**config.mk**
```make
export PLATFORM = asap7
export DESIGN_NAME = rf_write_arbiter
export DESIGN_NICKNAME = d
export VERILOG_FILES = /design/src/rtl/rf_write_arbiter.sv
export SDC_FILE = /design/constraint.sdc
export NUM_CORES = 1
export LEC_CHECK = 0
export BUFFER_PORTS_ARGS = -buffer_cell BUFx2_ASAP7_75t_R
export CAP_MARGIN = 5
export CORE_MARGIN = 2
export CORE_UTILIZATION = 50
export CORNER = BC
export CTS_BUF_LIST = BUFx8_ASAP7_75t_R BUFx16f_ASAP7_75t_R
export CTS_CLUSTER_DIAMETER = 30
export DETAILED_ROUTE_END_ITERATION = 8
export PLACE_DENSITY = 0.81
export SLEW_MARGIN = 20
export SYNTH_ARGS = -nofsm -noshare
export SYNTH_HDL_FRONTEND = slang
export SYNTH_SLANG_ARGS = --single-unit
```
**constraint.sdc**
```tcl
# times in ps, capacitances in fF
create_clock -name clk -period 210 [get_ports clk]
set_clock_uncertainty 10 [all_clocks]
set_input_delay 21 -clock clk [delete_from_list [all_inputs] [get_ports clk]]
set_output_delay 21 -clock clk [all_outputs]
set_load 2 [all_outputs]
```
**src/rtl/rf_write_arbiter.sv**
```systemverilog
// Shares the register-file write port between a single-cycle primary writeback
// path and a FIFO-buffered multi-cycle producer, with RAW hazard tracking.
// Latency: primary 1 cycle, secondary >= 2 cycles; mc_ready = !full, primary stalls only on starvation.
module rf_write_arbiter #(
    parameter int DATA_W       = 32,
    parameter int ADDR_W       = 5,
    parameter int DEPTH        = 2,
    parameter int STARVE_LIMIT = 4
) (
    input  logic              clk,
    input  logic              reset,
    input  logic              wb_valid,
    input  logic [ADDR_W-1:0] wb_reg,
    input  logic [DATA_W-1:0] wb_data,
    output logic              wb_stall,
    input  logic              mc_valid,
    output logic              mc_ready,
    input  logic [ADDR_W-1:0] mc_reg,
    input  logic [DATA_W-1:0] mc_data,
    input  logic [ADDR_W-1:0] rd_reg1,
    input  logic [ADDR_W-1:0] rd_reg2,
    output logic              rd_busy1,
    output logic              rd_busy2,
    output logic              reg_write,
    output logic [ADDR_W-1:0] write_reg,
    output logic [DATA_W-1:0] write_data,
    output logic              err
);

    localparam int PW = (DEPTH > 1) ? $clog2(DEPTH) : 1;
    localparam int CW = $clog2(DEPTH + 1);
    localparam int SW = $clog2(STARVE_LIMIT + 1);
    localparam logic [CW-1:0] FULL_CNT   = CW'(DEPTH);
    localparam logic [SW-1:0] STARVE_MAX = SW'(STARVE_LIMIT);

    logic              live_q [DEPTH];
    logic              live_k [DEPTH];
    logic              live_d [DEPTH];
    logic [ADDR_W-1:0] reg_q  [DEPTH];
    logic [DATA_W-1:0] data_q [DEPTH];

    logic [PW-1:0]     rd_ptr_q, rd_ptr_d;
    logic [PW-1:0]     wr_ptr_q, wr_ptr_d;
    logic [CW-1:0]     count_q, count_d;
    logic [SW-1:0]     starve_q, starve_d;
    logic              wb_stall_q, wb_stall_d;
    logic              err_q, err_d;
    logic              reg_write_q, reg_write_d;
    logic [ADDR_W-1:0] write_reg_q, write_reg_d;
    logic [DATA_W-1:0] write_data_q, write_data_d;

    logic empty, full, push, pop, prim_sel, kill, head_live;
    logic busy1, busy2;

    assign empty     = (count_q == '0);
    assign full      = (count_q == FULL_CNT);
    assign mc_ready  = !full && !reset;
    assign push      = mc_valid && mc_ready;
    assign prim_sel  = wb_valid && !wb_stall_q;
    // A forced stall hands the cycle to the head even if the primary misbehaves.
    assign pop       = !empty && (wb_stall_q || !wb_valid);
    assign kill      = prim_sel && (wb_reg != '0);
    assign head_live = !empty && live_q[rd_ptr_q];

    // Live bits after the same-cycle primary kill; hazards and next state both use these.
    always_comb begin
        busy1 = 1'b0;
        busy2 = 1'b0;
        for (int i = 0; i < DEPTH; i++) begin
            live_k[i] = live_q[i];
            if (kill && (reg_q[i] == wb_reg)) begin
                live_k[i] = 1'b0;
            end
            if (live_k[i] && (reg_q[i] == rd_reg1)) begin
                busy1 = 1'b1;
            end
            if (live_k[i] && (reg_q[i] == rd_reg2)) begin
                busy2 = 1'b1;
            end
        end
    end

    assign rd_busy1 = busy1 && (rd_reg1 != '0) && !reset;
    assign rd_busy2 = busy2 && (rd_reg2 != '0) && !reset;

    // The push lands after the kill so a newer buffered write to the same reg survives.
    always_comb begin
        for (int i = 0; i < DEPTH; i++) begin
            live_d[i] = live_k[i];
        end
        if (pop) begin
            live_d[rd_ptr_q] = 1'b0;
        end
        if (push) begin
            live_d[wr_ptr_q] = (mc_reg != '0);
        end
    end

    always_comb begin
        rd_ptr_d = pop  ? rd_ptr_q + PW'(1) : rd_ptr_q;
        wr_ptr_d = push ? wr_ptr_q + PW'(1) : wr_ptr_q;
        count_d  = count_q + CW'(push) - CW'(pop);
        err_d    = err_q || (wb_stall_q && wb_valid);

        reg_write_d  = 1'b0;
        write_reg_d  = write_reg_q;
        write_data_d = write_data_q;
        if (pop) begin
            reg_write_d  = live_q[rd_ptr_q];
            write_reg_d  = reg_q[rd_ptr_q];
            write_data_d = data_q[rd_ptr_q];
        end else if (prim_sel) begin
            reg_write_d  = (wb_reg != '0);
            write_reg_d  = wb_reg;
            write_data_d = wb_data;
        end

        if (pop || empty) begin
            starve_d = '0;
        end else if (head_live && prim_sel && (starve_q != STARVE_MAX)) begin
            starve_d = starve_q + SW'(1);
        end else begin
            starve_d = starve_q;
        end
        wb_stall_d = (starve_d == STARVE_MAX);
    end

    always_ff @(posedge clk) begin
        if (reset) begin
            rd_ptr_q     <= '0;
            wr_ptr_q     <= '0;
            count_q      <= '0;
            starve_q     <= '0;
            wb_stall_q   <= 1'b0;
            err_q        <= 1'b0;
            reg_write_q  <= 1'b0;
            write_reg_q  <= '0;
            write_data_q <= '0;
            for (int i = 0; i < DEPTH; i++) begin
                live_q[i] <= 1'b0;
            end
        end else begin
            rd_ptr_q     <= rd_ptr_d;
            wr_ptr_q     <= wr_ptr_d;
            count_q      <= count_d;
            starve_q     <= starve_d;
            wb_stall_q   <= wb_stall_d;
            err_q        <= err_d;
            reg_write_q  <= reg_write_d;
            write_reg_q  <= write_reg_d;
            write_data_q <= write_data_d;
            for (int i = 0; i < DEPTH; i++) begin
                live_q[i] <= live_d[i];
            end
        end
    end

    // Payload storage needs no reset: an entry is only meaningful while counted.
    always_ff @(posedge clk) begin
        if (push) begin
            reg_q[wr_ptr_q]  <= mc_reg;
            data_q[wr_ptr_q] <= mc_data;
        end
    end

    assign wb_stall   = wb_stall_q;
    assign err        = err_q;
    assign reg_write  = reg_write_q;
    assign write_reg  = write_reg_q;
    assign write_data = write_data_q;

endmodule

```
=== After elaboration in Yosys (flattened, before gate mapping) ===
Memories as Yosys holds them, arrays and structs flattened. A register that Yosys moved wholly into a read port is not among the register bits.
Index checks and enable logic that the tools add are counted.

* Bits of input ports: 88
* Word-level logic and storage cells: 105
* Memory bits (writable): 76
* Output and inout bits: 43
* Flip-flop bits (word level): 47
* Memories kept: 3

{| class="wikitable"
|+ Memories
! memory !! words !! width !! read ports !! clocked after Yosys merged registers in !! write ports !! line !! text
|-
| data_q || 2 || 32 || 1 || 1 || 1 || 40 || <nowiki>logic [DATA_W-1:0] data_q [DEPTH];</nowiki>
|-
| reg_q || 2 || 5 || 3 || 1 || 1 || 39 || <nowiki>logic [ADDR_W-1:0] reg_q [DEPTH];</nowiki>
|-
| live_q || 2 || 1 || 3 || 1 || 2 || 36 || <nowiki>logic live_q [DEPTH];</nowiki>
|}

* Muxes and demuxes: 34
* Magnitude comparators: 4
* $add $sub $neg: 5
* Equal/unequal tests: 9
* Bitwise logic cells: 6
* Reductions and logical operators: 35

{| class="wikitable"
|+ Operator list
! kind !! count
|-
| two-way mux 32 bit || 2
|-
| equality test 5 bit || 6
|-
| two-way mux 1 bit || 23
|-
| logical AND 1 bit || 21
|-
| nonzero test 5 bit || 4
|-
| two-way mux 5 bit || 2
|-
| two-way mux 3 bit || 2
|-
| logical NOT 1 bit || 5
|-
| >= comparator 2 bit (second input constant) || 2
|-
| less-than comparator 2 x 1 -> 1 bit (second input constant) || 2
|-
| two-way mux 2 bit || 2
|-
| NOT 1 -> 2 bit || 2
|-
| adder 3 x 1 -> 3 bit (second input constant) || 1
|-
| equality test 3 bit (second input constant) || 1
|-
| logical OR 1 bit || 3
|-
| != test 3 bit (second input constant) || 1
|-
| adder 1 bit (second input constant) || 2
|-
| adder 2 x 1 -> 2 bit || 1
|-
| bitwise AND 2 bit || 1
|-
| bitwise mux 2 bit || 1
|-
| demux 1 bit (select 1 bit) || 2
|-
| equality test 2 bit (second input constant) || 1
|-
| logical NOT 2 bit || 1
|-
| NOT 2 bit || 1
|-
| 3 further kinds || 4
|}

=== Logic depth before layout (Yosys ltp) ===
Gate-level depths: netlist of run 1.

* Word-level depth: 11
* Gate-level depth with buffers: 7
* Gate-level depth less buffers: 5

=== Worst setup path after synthesis of run 1 ===
Ideal clock, no wire load.

* Path kind: reg2out
* Start point: mem reg_q[1][2]
* End point: out rd_busy1
* Slack: 19.2 ps
* Required time: 179.0 ps
* Arrival time: 159.8 ps
* Buffers on the path: 0
* Cell stages (with the launch flop): 6
* Cell sequence: DFFHQNx1 XNOR2x2 OR5x1 OR2x2 AO32x1 AND3x2

{| class="wikitable"
|+ RTL lines
! item !! line !! text
|-
| from (decl) || 39 ||
|-
| to (decl) || 22 || <nowiki>output logic rd_busy1,</nowiki>
|}

==> metrics.md, run 1 <==
| Metric | Value |
|---|---|
| Post-Syn Nets | 736 |
| Clk buf depth | 2 |
| Hold path endpoint | write_data[24]$_SDFFE_PP0P_ |
| Worst Path Required | 179 ps |
| IO Pins | 131 |
| RSZ-0062 raised after global routing | yes |
| Final HPWL DP | 1440 um |
| Adder-cell share of the synthesized area | 0% |
| DP Worst Slack | 5.51 ps |
| # clock sinks | 124 |
| Fin nets | 1,111 |
| Hold Crit Depth | 5 |
| GRT overflow | 0 |
| DIE AREA | 295 um^2 |
| Post-layout min period | 262 ps |
| Status | finished, violations left |
| Die Wd | 17.2 um |
| Largest family of logic cells by synthesized area | compound AO/OA/AOI/OAI gates |
| CP max stage delay | 46 ps |
| Slew margin rel. | 70.3% |
| Routed vias/inst | 6.60 |
| Top cell type's share of synthesized area | 41.7% |
| Final WS setup | -51.9 ps |
| Count leader, synth | DFFHQNx1 |
| H-tree depth | 4 |
| Clock Pin Slew Worst Setup and Hold Paths | 10 ps |
| CP max stage cell | DFFHQNx2 |
| First-pass GRT wire length | 3460 um |
| Share of post-route cells with drive strength above 1 | 57.6% |
| Max FO, Critical Path | 3 |
| RD Place Congestion | 0.634 |
| Mapped Cells | 648 |
| Area contributors post-synth | DFFHQNx1, AO21x1, AND2x2, NOR2x1, OAI22x1 |
| Wirelength per Cell | 2.04 um |
| Die height | 17.2 um |
| Simple-gate area share of the yosys netlist | 20.2% |
| Total power | 3.44 mW |
| CTS tree | done |
| Antenna cells | 0 |
| Post-synthesis sequential area ratio | 41.7% |
| Leak pwr | 78.4 nW |
| #FFs+latches synth | 124 |
| Compound-gate portion of the synthesized area | 24.2% |
| VDD IR-drop max | 0.00979 V |
| Top cells by count, synth | DFFHQNx1, AO21x1, AND2x2, NOR2x1, INVx1 |
| Initial Util | 51.2% |
| Pwr Density | 28,100 nW/um^2 |
| R2R depth | 7 |
| Yosys Warn Count | 1 |
| Hold Path Class | input pin to register |
| Number of global-route vias before repair | 6,932 |
| Achievable Freq | 3820 MHz |
| Iteration-0 DRC Markers | 229 |
| Largest net degree at the start of global routing | 48 |
| Max FFs per register | 64 |
| Synth Cell Area | 86.8 um^2 |
| Startpoint Class | register |
| Final hold vios | 0 |
| RR Endpoint | data_q[0][3]$_DFFE_PP_ |
| Setup crit end kind | output port |
| CP Class | register to output port |
| Avg Inst Size Synth | 0.134 um^2 |
| Clock latency on the worst-skew pair | 59 ps |
| Count of cell types in the netlist | 31 |
| # DRC | 0 |
| Floorplan row count | 48 |
| Max_cap viols | 0 |
| Worst r2r src | count_q[0]$_SDFF_PP0_ |
| Main synth FF type | DFFHQNx1 |
| Crit path DAT | 231 ps |
| Final setup fails | 2 |
| Global-route usage over all layers | 8.91% |
| CTS Root Cell | BUFx8 |
| Fillers | 655 |
| WL final | 2310 um |
| ANT nets after route | 0 |
| Failing checks | setup timing |
| Most flops, register | data_q |
| Area grow syn2layout | 41.0% |
| R2R Setup Slk | 6 ps |
| XOR/XNOR share of the synthesized area | 6.00% |
| I/O Buffers | 130 |
| CP Cell Sequence | BUFx6f, XOR2x2, AND5x1, AO32x1, AND3x2, BUFx3 |
| Slew Viols, Final | 0 |
| Final period util | 125% |
| Num CTS Buffers | 17 |
| DRT Pass-1 Iters | 4 |
| Worst Tran Pin Value | 95.2 ps |
| Hold Path Origin | wb_data[24] |
| Vias | 7,474 |
| Asr flop ratio synth | 0% |
| Synth area leader | DFFHQNx1 |
| Core Region | 169 um^2 |
worst max path at each step:
stage / slack [ps] / to / startpoint
2_1_floorplan: 19 / rd_busy1 / reg_q[1][2]$_DFFE_PP_
3_3_place_gp: 8 / rd_busy2 / reg_q[0][2]$_DFFE_PP_
3_5_place_dp: 6 / rd_busy2 / reg_q[0][2]$_DFFE_PP_
4_1_cts: -50 / rd_busy2 / reg_q[0][1]$_DFFE_PP_
5_1_grt: -54 / rd_busy2 / reg_q[0][0]$_DFFE_PP_
6_report: -52 / rd_busy2 / reg_q[0][0]$_DFFE_PP_
power breakdown:
part           leakage, nW  internal, mW  total, mW  switching [mW]
Clock                 6.54         0.834       1.27           0.440
Sequential            19.9          1.13       1.25           0.117
Combinational         52.0         0.575      0.921           0.345
cell families (layout without fill, tap and decap cells):
kind of cell	Yosys count	in the layout
and+or+nand+nor	194	194
AOI/OAI and AO/OA	205	205
DFF	124	124
xor gates and xnor gates	32	32
buffers and inverters	93	481
critical path: cells and delay by family, from the launching register on:
family / cells / cell delay (ps)
XOR/XNOR: 1 / 23
flip-flops: 1 / 46
buffers and inverters: 2 / 31
AND/OR/NAND/NOR: 2 / 51
AO/OA/AOI/OAI: 1 / 19
cell type report:
type / instances / area [um^2] / area share (%)
multi-input combinational: 431 / 43.8 / 35.8
sequential: 124 / 36.3 / 29.7
timing repair buffer: 397 / 30.3 / 24.8
clock buffer: 19 / 5.95 / 4.86
tap: 96 / 2.80 / 2.29
inverter: 52 / 2.32 / 1.90
clock inverter: 13 / 0.846 / 0.691
repair_timing:
action,4_1_cts,5_1_grt
endpoints found under the hold margin,116,26
setup buffers,4,8
hold buffers,180,49
cloned,0,0
pin swaps,2,7
gates resized for setup,8,5
endpoints found under the setup margin,2,23
per-layer routing:
layer | part of all wire [%] | vias to the layer above | global-route usage (%) | routed length [um]
M1 | - | 2904 | - | -
M2 | 33 | 3858 | 17.9 | 775
M3 | 50 | 564 | 18.3 | 1150
M4 | 11 | 142 | 3.59 | 263
M5 | 5.2 | 4 | 3.47 | 121
M6 | 0.043 | 2 | 0 | 1
M7 | 0.13 | - | 0 | 3
cell usage in the layout (no fill, tap or decap), drive strengths merged:
master    n
AND3     11
AO32      2
OAI21     1
AO211     1
BUF     416
AND2     81
OR5       6
OAI22    37
OR3       1
OA21      8
AND5      4
NAND2     6
XNOR2    12
AO21    152
DFFHQN  124
XOR2     20
OA211     4
OR4       1
NOR2     79
OR2       4
INV      65
AND4      1
per-stage QoR:
stage | instances | setup TNS (ps) | utilization, % | cell area (um^2) | hold WS, ps
2_1_floorplan | 648 | 0 | - | 86.8 | 7.31
3_3_place_gp | 859 | 0 | 57.5 | 97.4 | 27.7
3_5_place_dp | 859 | 0 | 57.5 | 97.4 | 27.8
4_1_cts | 1075 | -99.0 | 69.6 | 118 | -22.4
5_1_grt | 1132 | -108 | 72.2 | 122 | 0.770
6_report | 1132 | -102 | 72.2 | 122 | 1.67
Power figures use the tool's default switching activity.
==> run 2, diff against run 1 <==
--- a/config.mk
+++ b/config.mk
@@ -18,3 +18,4 @@
 export SYNTH_ARGS = -nofsm -noshare
 export SYNTH_HDL_FRONTEND = slang
 export SYNTH_SLANG_ARGS = --single-unit
+export TNS_END_PERCENT = 5
==> run 2 against run 1 <==
  * The run still ends with setup timing unresolved
  * Worst hold slack about the same
  * Sequential share of layout area about the same
  * Global-route usage is the same
  * Largest power group unchanged
  * Count of clock-buffer cells in the layout is the same
  * Non-clock buffer count shrank 1
  * Register-to-register slack worse by 7 ps
  * Power about the same
  * Sequential power is essentially flat
==> metrics.md, run 2 (synthesis results as in run 1) <==
| Metric | Value |
|---|---|
| Clock Pin Slew Worst Setup and Hold Paths | 10 ps (about the same) |
| CTS Root Cell | BUFx8 (unchanged) |
| Iteration-0 DRC Markers | 204 (was 229) |
| Fin area | 122 um^2 (about the same) |
| Final HPWL DP | 1440 um (unchanged) |
| DIE AREA | 295 um^2 (unchanged) |
| First-pass GRT wire length | 3460 um (unchanged) |
| Worst Path Required | 179 ps (about the same) |
| Floorplan row count | 48 (unchanged) |
| Antenna cells | 0 (unchanged) |
| Logic pwr share | 26.7% (was 26.8%) |
| CP max stage delay | 47 ps (was 46 ps) |
| WL M4 | 264 um (was 263 um) |
| Leak pwr | 78.1 nW (was 78.4 nW) |
| Final WS setup | -51.6 ps (was -51.9 ps) |
| M2 wire length | 782 um (was 775 um) |
| Max_cap viols | 0 (unchanged) |
| IO Pins | 131 (unchanged) |
| Final setup fails | 3 (was 2) |
| RD Place Congestion | 0.634 (unchanged) |
| H-tree depth | 4 (unchanged) |
| Global-route usage over all layers | 8.91% (unchanged) |
| Area grow syn2layout | 40.8% (was 41.0%) |
| Worst Setup SP | reg_q[0][0]$_DFFE_PP_ (unchanged) |
| Post-layout min period | 262 ps (about the same) |
| RSZ-0062 raised after global routing | yes (unchanged) |
| I/O Buffers | 130 (unchanged) |
| Setup crit end kind | output port (unchanged) |
| Most frequent cells in the layout | BUFx2, AO21x1, DFFHQNx1, AND2x2, NOR2x1 (unchanged) |
| Reg power frac | 36.2% (about the same) |
| Core Region | 169 um^2 (unchanged) |
| # clock sinks | 124 (unchanged) |
| Num CTS Buffers | 17 (unchanged) |
| Clk buf depth | 2 (unchanged) |
| # DRC | 0 (unchanged) |
| Util after Layout | 72.1% (was 72.2%) |
| Vias | 7,447 (was 7,474) |
| Max FO, Critical Path | 3 (unchanged) |
| CTS tree | done (unchanged) |
| CP Cell Sequence | BUFx6f, XOR2x2, AND5x1, AO32x1, AND3x2, BUFx3 (unchanged) |
| Achievable Freq | 3820 MHz (about the same) |
| Hold Path Class | input pin to register (unchanged) |
| Fin nets | 1,110 (was 1,111) |
| Worst Tran Pin Value | 93.7 ps (was 95.2 ps) |
| Routed vias/inst | 6.58 (was 6.60) |
| Slew margin rel. | 70.7% (was 70.3%) |
| Clock power share | 37.0% (about the same) |
| Power Internal | 2.54 mW (about the same) |
| Status | finished, violations left (unchanged) |
| Largest net degree at the start of global routing | 48 (unchanged) |
| Layout Cells excl Fill | 1,131 (was 1,132) |
| Final hold vios | 0 (unchanged) |
| Post-DP Area | 97.4 um^2 (unchanged) |
| CP bufs+invs | 2 (unchanged) |
| WL final | 2310 um (about the same) |
| CP Class | register to output port (unchanged) |
| Share of post-route cells with drive strength above 1 | 57.6% (about the same) |
| Most common cell after layout, fill and taps aside | BUFx2 (unchanged) |
| Clock latency on the worst-skew pair | 59 ps (about the same) |
| Initial Util | 51.2% (unchanged) |
| Max FFs per register | 64 (unchanged) |
| Final period util | 125% (about the same) |
| ANT nets after route | 0 (unchanged) |
| Die height | 17.2 um (unchanged) |
| VDD IR-drop max | 0.00982 V (was 0.00979 V) |
| M3 wire len | 1140 um (was 1150 um) |
| Die Wd | 17.2 um (unchanged) |
| Delay-heaviest family, CP | simple AND/OR/NAND/NOR gates (unchanged) |
| GRT overflow | 0 (unchanged) |
| Cell total after placement | 859 (unchanged) |
| Worst r2r src | count_q[1]$_SDFF_PP0_ (was count_q[0]$_SDFF_PP0_) |
| Total power | 3.44 mW (about the same) |
| Failing checks | setup timing (unchanged) |
| Most flops, register | data_q (unchanged) |
| Startpoint Class | register (unchanged) |
| Crit path DAT | 231 ps (about the same) |
| CP max stage cell | DFFHQNx2 (unchanged) |
| Wirelength per Cell | 2.04 um (about the same) |
| Number of global-route vias before repair | 6,932 (unchanged) |
| R2R Setup Slk | -0.9 ps (was 6 ps) |
| Hold Path Origin | wb_data[24] (unchanged) |
| DRT Pass-1 Iters | 4 (unchanged) |
| Switching Fraction | 26.2% (about the same) |
| Slew Viols, Final | 0 (unchanged) |
| Switching component of the power | 0.901 mW (was 0.902 mW) |
| Pwr Density | 28,200 nW/um^2 (was 28,100 nW/um^2) |
## run 2: power by group through the flow
stage / registers [mW] / logic (mW) / clock network [mW]
floorplan: 1.26 / 0.595 / 0
global placement: 1.26 / 0.708 / 0
detailed placement: 1.27 / 0.717 / 0
CTS: 1.25 / 0.862 / 1.28
global route: 1.25 / 0.951 / 1.31
finish: 1.25 / 0.919 / 1.27
## run 2: per-layer routing
layer	track usage (%)	part of all wire (%)
M6	0	0.043
M3	18.3	49
M4	3.59	11
M2	17.9	34
M5	3.47	5.1
M7	0	0.087
## run 2: layout make-up
type                    instances  area (um^2)
fillers                       654         47.3
repair buffers                396         30.1
clock inverters                13        0.846
flip-flops and latches        124         36.3
multi-input cells             431         43.8
clock buffers                  19         5.95
inverters                      52         2.32
well taps                      96         2.80
## run 2: per-stage QoR
step | hold WS [ps] | TNS, ps | setup slack [ps]
floorplan | 7.31 | 0 | 19.2
CTS | -22.4 | -99.0 | -50.0
global route | 0.770 | -108 | -54.3
finish | 1.70 | -102 | -51.6
detailed placement | 27.8 | 0 | 5.51
global placement | 27.7 | 0 | 8.14
## run 2: path summary, 6_finish.rpt
check                                 to  depth (start not counted)
min          write_data[24]$_SDFFE_PP0P_                          5
min reg2reg       data_q[0][2]$_DFFE_PP_                          2
max                             rd_busy2                          6
max reg2reg      data_q[1][18]$_DFFE_PP_                          7
## run 2: worst register-to-register path: stages (launching register included)
cell      delay (ps)
DFFHQNx2          51
INVx2             14
AO211x2           29
NOR2x2            18
BUFx6f            26
NOR2x1            26
AO21x1            14
BUFx2             13
## run 2: what timing repair did
action | in CTS | in global routing
setup buffers | 4 | 7
pin swaps | 2 | 7
setup endpoints to repair | 2 | 23
endpoints found under the hold margin | 116 | 26
gates resized for setup | 8 | 3
hold buffers | 180 | 49
==> run 3, diff against run 2 <==
--- a/config.mk
+++ b/config.mk
@@ -7,13 +7,16 @@
 export LEC_CHECK = 0
 export BUFFER_PORTS_ARGS = -buffer_cell BUFx2_ASAP7_75t_R
 export CAP_MARGIN = 5
+export CELL_PAD_IN_SITES_DETAIL_PLACEMENT = 0
+export CELL_PAD_IN_SITES_GLOBAL_PLACEMENT = 1
 export CORE_MARGIN = 2
-export CORE_UTILIZATION = 50
+export CORE_UTILIZATION = 44
 export CORNER = BC
 export CTS_BUF_LIST = BUFx8_ASAP7_75t_R BUFx16f_ASAP7_75t_R
 export CTS_CLUSTER_DIAMETER = 30
 export DETAILED_ROUTE_END_ITERATION = 8
-export PLACE_DENSITY = 0.81
+export PLACE_DENSITY = 0.88
+export SKIP_LAST_GASP = 1
 export SLEW_MARGIN = 20
 export SYNTH_ARGS = -nofsm -noshare
 export SYNTH_HDL_FRONTEND = slang
==> run 3 against run 2 <==
  * Non-clock buffer count is 10 lower
  * The run still ends with setup timing unresolved
  * Worst hold slack improved by 0.62 ps
  * Register-to-register slack gained 4 ps
  * Power is 1.6% lower
  * Critical path depth did not move
  * Sequential power about the same
  * Sequential cell count stayed put
  * Wire length shrank 7.2%
==> metrics.md, run 3 (synthesis results as in run 1) <==
| Metric | Value |
|---|---|
| Post-layout min period | 259 ps (was 262 ps) |
| Multi-input logic area | 43.8 um^2 (about the same) |
| Worst Tran Pin Value | 92.1 ps (was 93.7 ps) |
| Area grow syn2layout | 39.5% (was 40.8%) |
| Pwr Density | 28,000 nW/um^2 (was 28,200 nW/um^2) |
| RSZ-0062 raised after global routing | yes (unchanged) |
| CTS Root Cell | BUFx8 (unchanged) |
| Startpoint Class | register (unchanged) |
| Util after Layout | 62.8% (was 72.1%) |
| H-tree depth | 4 (unchanged) |
| First-pass GRT wire length | 3300 um (was 3460 um) |
| Iteration-0 DRC Markers | 111 (was 204) |
| Clk buf depth | 2 (unchanged) |
| Die height | 18.0 um (was 17.2 um) |
| Fin area | 121 um^2 (was 122 um^2) |
| Final hold vios | 0 (unchanged) |
| Global-route usage over all layers | 7.73% (was 8.91%) |
| Core Region | 193 um^2 (was 169 um^2) |
| Share of post-route cells with drive strength above 1 | 56.8% (was 57.6%) |
| Final setup fails | 2 (was 3) |
| Die Wd | 18.0 um (was 17.2 um) |
| IO Pins | 131 (unchanged) |
| Worst Path Required | 179 ps (about the same) |
| Fillers | 888 (was 654) |
| ANT nets after route | 0 (unchanged) |
| VDD IR-drop max | 0.00964 V (was 0.00982 V) |
| Final HPWL DP | 1460 um (was 1440 um) |
| # DRC | 0 (unchanged) |
| Final WS setup | -48.6 ps (was -51.6 ps) |
| Max FFs per register | 64 (unchanged) |
| # clock sinks | 124 (unchanged) |
| Slew margin rel. | 71.2% (was 70.7%) |
| Fin nets | 1,100 (was 1,110) |
| Most common cell after layout, fill and taps aside | BUFx2 (unchanged) |
| Antenna cells | 0 (unchanged) |
| Leak pwr | 76.9 nW (was 78.1 nW) |
| Routed vias/inst | 6.26 (was 6.58) |
| DP Worst Slack | 5.84 ps (was 5.51 ps) |
| Floorplan row count | 51 (was 48) |
| CP Cell Sequence | XNOR2x1, OR5x1, OA21x2, AO32x1, AND3x2, BUFx3 (was BUFx6f, XOR2x2, AND5x1, AO32x1, AND3x2, BUFx3) |
| Hold Path Class | input pin to register (unchanged) |
| Clock latency on the worst-skew pair | 57 ps (was 59 ps) |
| CP max stage delay | 49 ps (was 47 ps) |
| Largest net degree at the start of global routing | 48 (unchanged) |
| Most flops, register | data_q (unchanged) |
| GRT overflow | 0 (unchanged) |
| Max FO, Critical Path | 4 (was 3) |
| Wirelength per Cell | 1.90 um (was 2.04 um) |
| Slew Viols, Final | 0 (unchanged) |
| Setup crit end kind | output port (unchanged) |
| Post-DP Area | 97.6 um^2 (was 97.4 um^2) |
| Num CTS Buffers | 17 (unchanged) |
| CP Class | register to output port (unchanged) |
| CP max stage cell | DFFHQNx2 (unchanged) |
| CTS tree | done (unchanged) |
| Number of global-route vias before repair | 6,753 (was 6,932) |
| I/O Buffers | 130 (unchanged) |
| Initial Util | 45.0% (was 51.2%) |
| Final period util | 123% (was 125%) |
| DIE AREA | 325 um^2 (was 295 um^2) |
| Achievable Freq | 3870 MHz (was 3820 MHz) |
| Crit path DAT | 228 ps (was 231 ps) |
| DRT Pass-1 Iters | 4 (unchanged) |
| RD Place Congestion | 0.578 (was 0.634) |
| Max_cap viols | 0 (unchanged) |
| Status | finished, violations left (unchanged) |
| Failing checks | setup timing (unchanged) |
| Hold slack | 2.32 ps (was 1.70 ps) |
| WL final | 2140 um (was 2310 um) |
| Vias | 7,050 (was 7,447) |
| Clock Pin Slew Worst Setup and Hold Paths | 9 ps (was 10 ps) |
| Storage element area | 36.2 um^2 (was 36.3 um^2) |
| Most frequent cells in the layout | BUFx2, AO21x1, DFFHQNx1, AND2x2, NOR2x1 (unchanged) |
| Total power | 3.38 mW (was 3.44 mW) |
run 3: changes by cell type in the layout (fill, tap and decap cells not counted), sizes merged:
cell and change:
BUF -9, INV -2
run 3: power breakdown:
group / total, mW / switching, mW / internal [mW]
registers: 1.25 / 0.117 / 1.13
clock network: 1.24 / 0.418 / 0.824
logic: 0.895 / 0.329 / 0.566
run 3: routing by layer:
layer / track usage, % / wire (um)
M7: 0 / 0
M4: 2.92 / 218
M2: 16.4 / 803
M3: 15.5 / 1020
M5: 2.86 / 97
M6: 0 / 0
run 3: worst paths after layout:
path                          start                         to  slack (ps)  depth (start not counted)
max           reg_q[0][0]$_DFFE_PP_                   rd_busy1         -49                          6
min                       wb_reg[3]  write_reg[3]$_SDFFE_PP0P_           2                          4
max reg2reg   count_q[0]$_SDFF_PP0_     data_q[0][2]$_DFFE_PP_           4                          7
min reg2reg  data_q[1][2]$_DFFE_PP_     data_q[1][2]$_DFFE_PP_          40                          2
run 3: timing repair:
item / in CTS / in global routing
setup endpoints to repair: 2 / 7
hold buffers: 182 / 44
setup buffers: 3 / 0
pin swaps: 2 / 2
resized for setup: 7 / 1
hold endpoints to repair: 116 / 25
cloned: 0 / 0
run 3: stage by stage:
stage                     cells  TNS (ps)
after floorplan             648         0
after global placement      866         0
after detailed placement    866         0
after CTS                  1082      -100
after global routing       1126      -110
final                      1126     -97.2
run 3: worst max-delay path, delay by kind of cell, from the launching register on:
kind	cells	cell delay (ps)
compound gates	2	41
xor+xnor	1	19
buf+inv	1	14
flops	1	49
simple gates	2	45
run 3: area by class of cell:
class,count,share of cell area [%]
sequential,124,30.0
timing repair buffer,386,24.0
clock buffer,20,4.94
inverter,52,1.92
multi-input combinational,431,36.2
tap,102,2.46
clock inverter,11,0.506
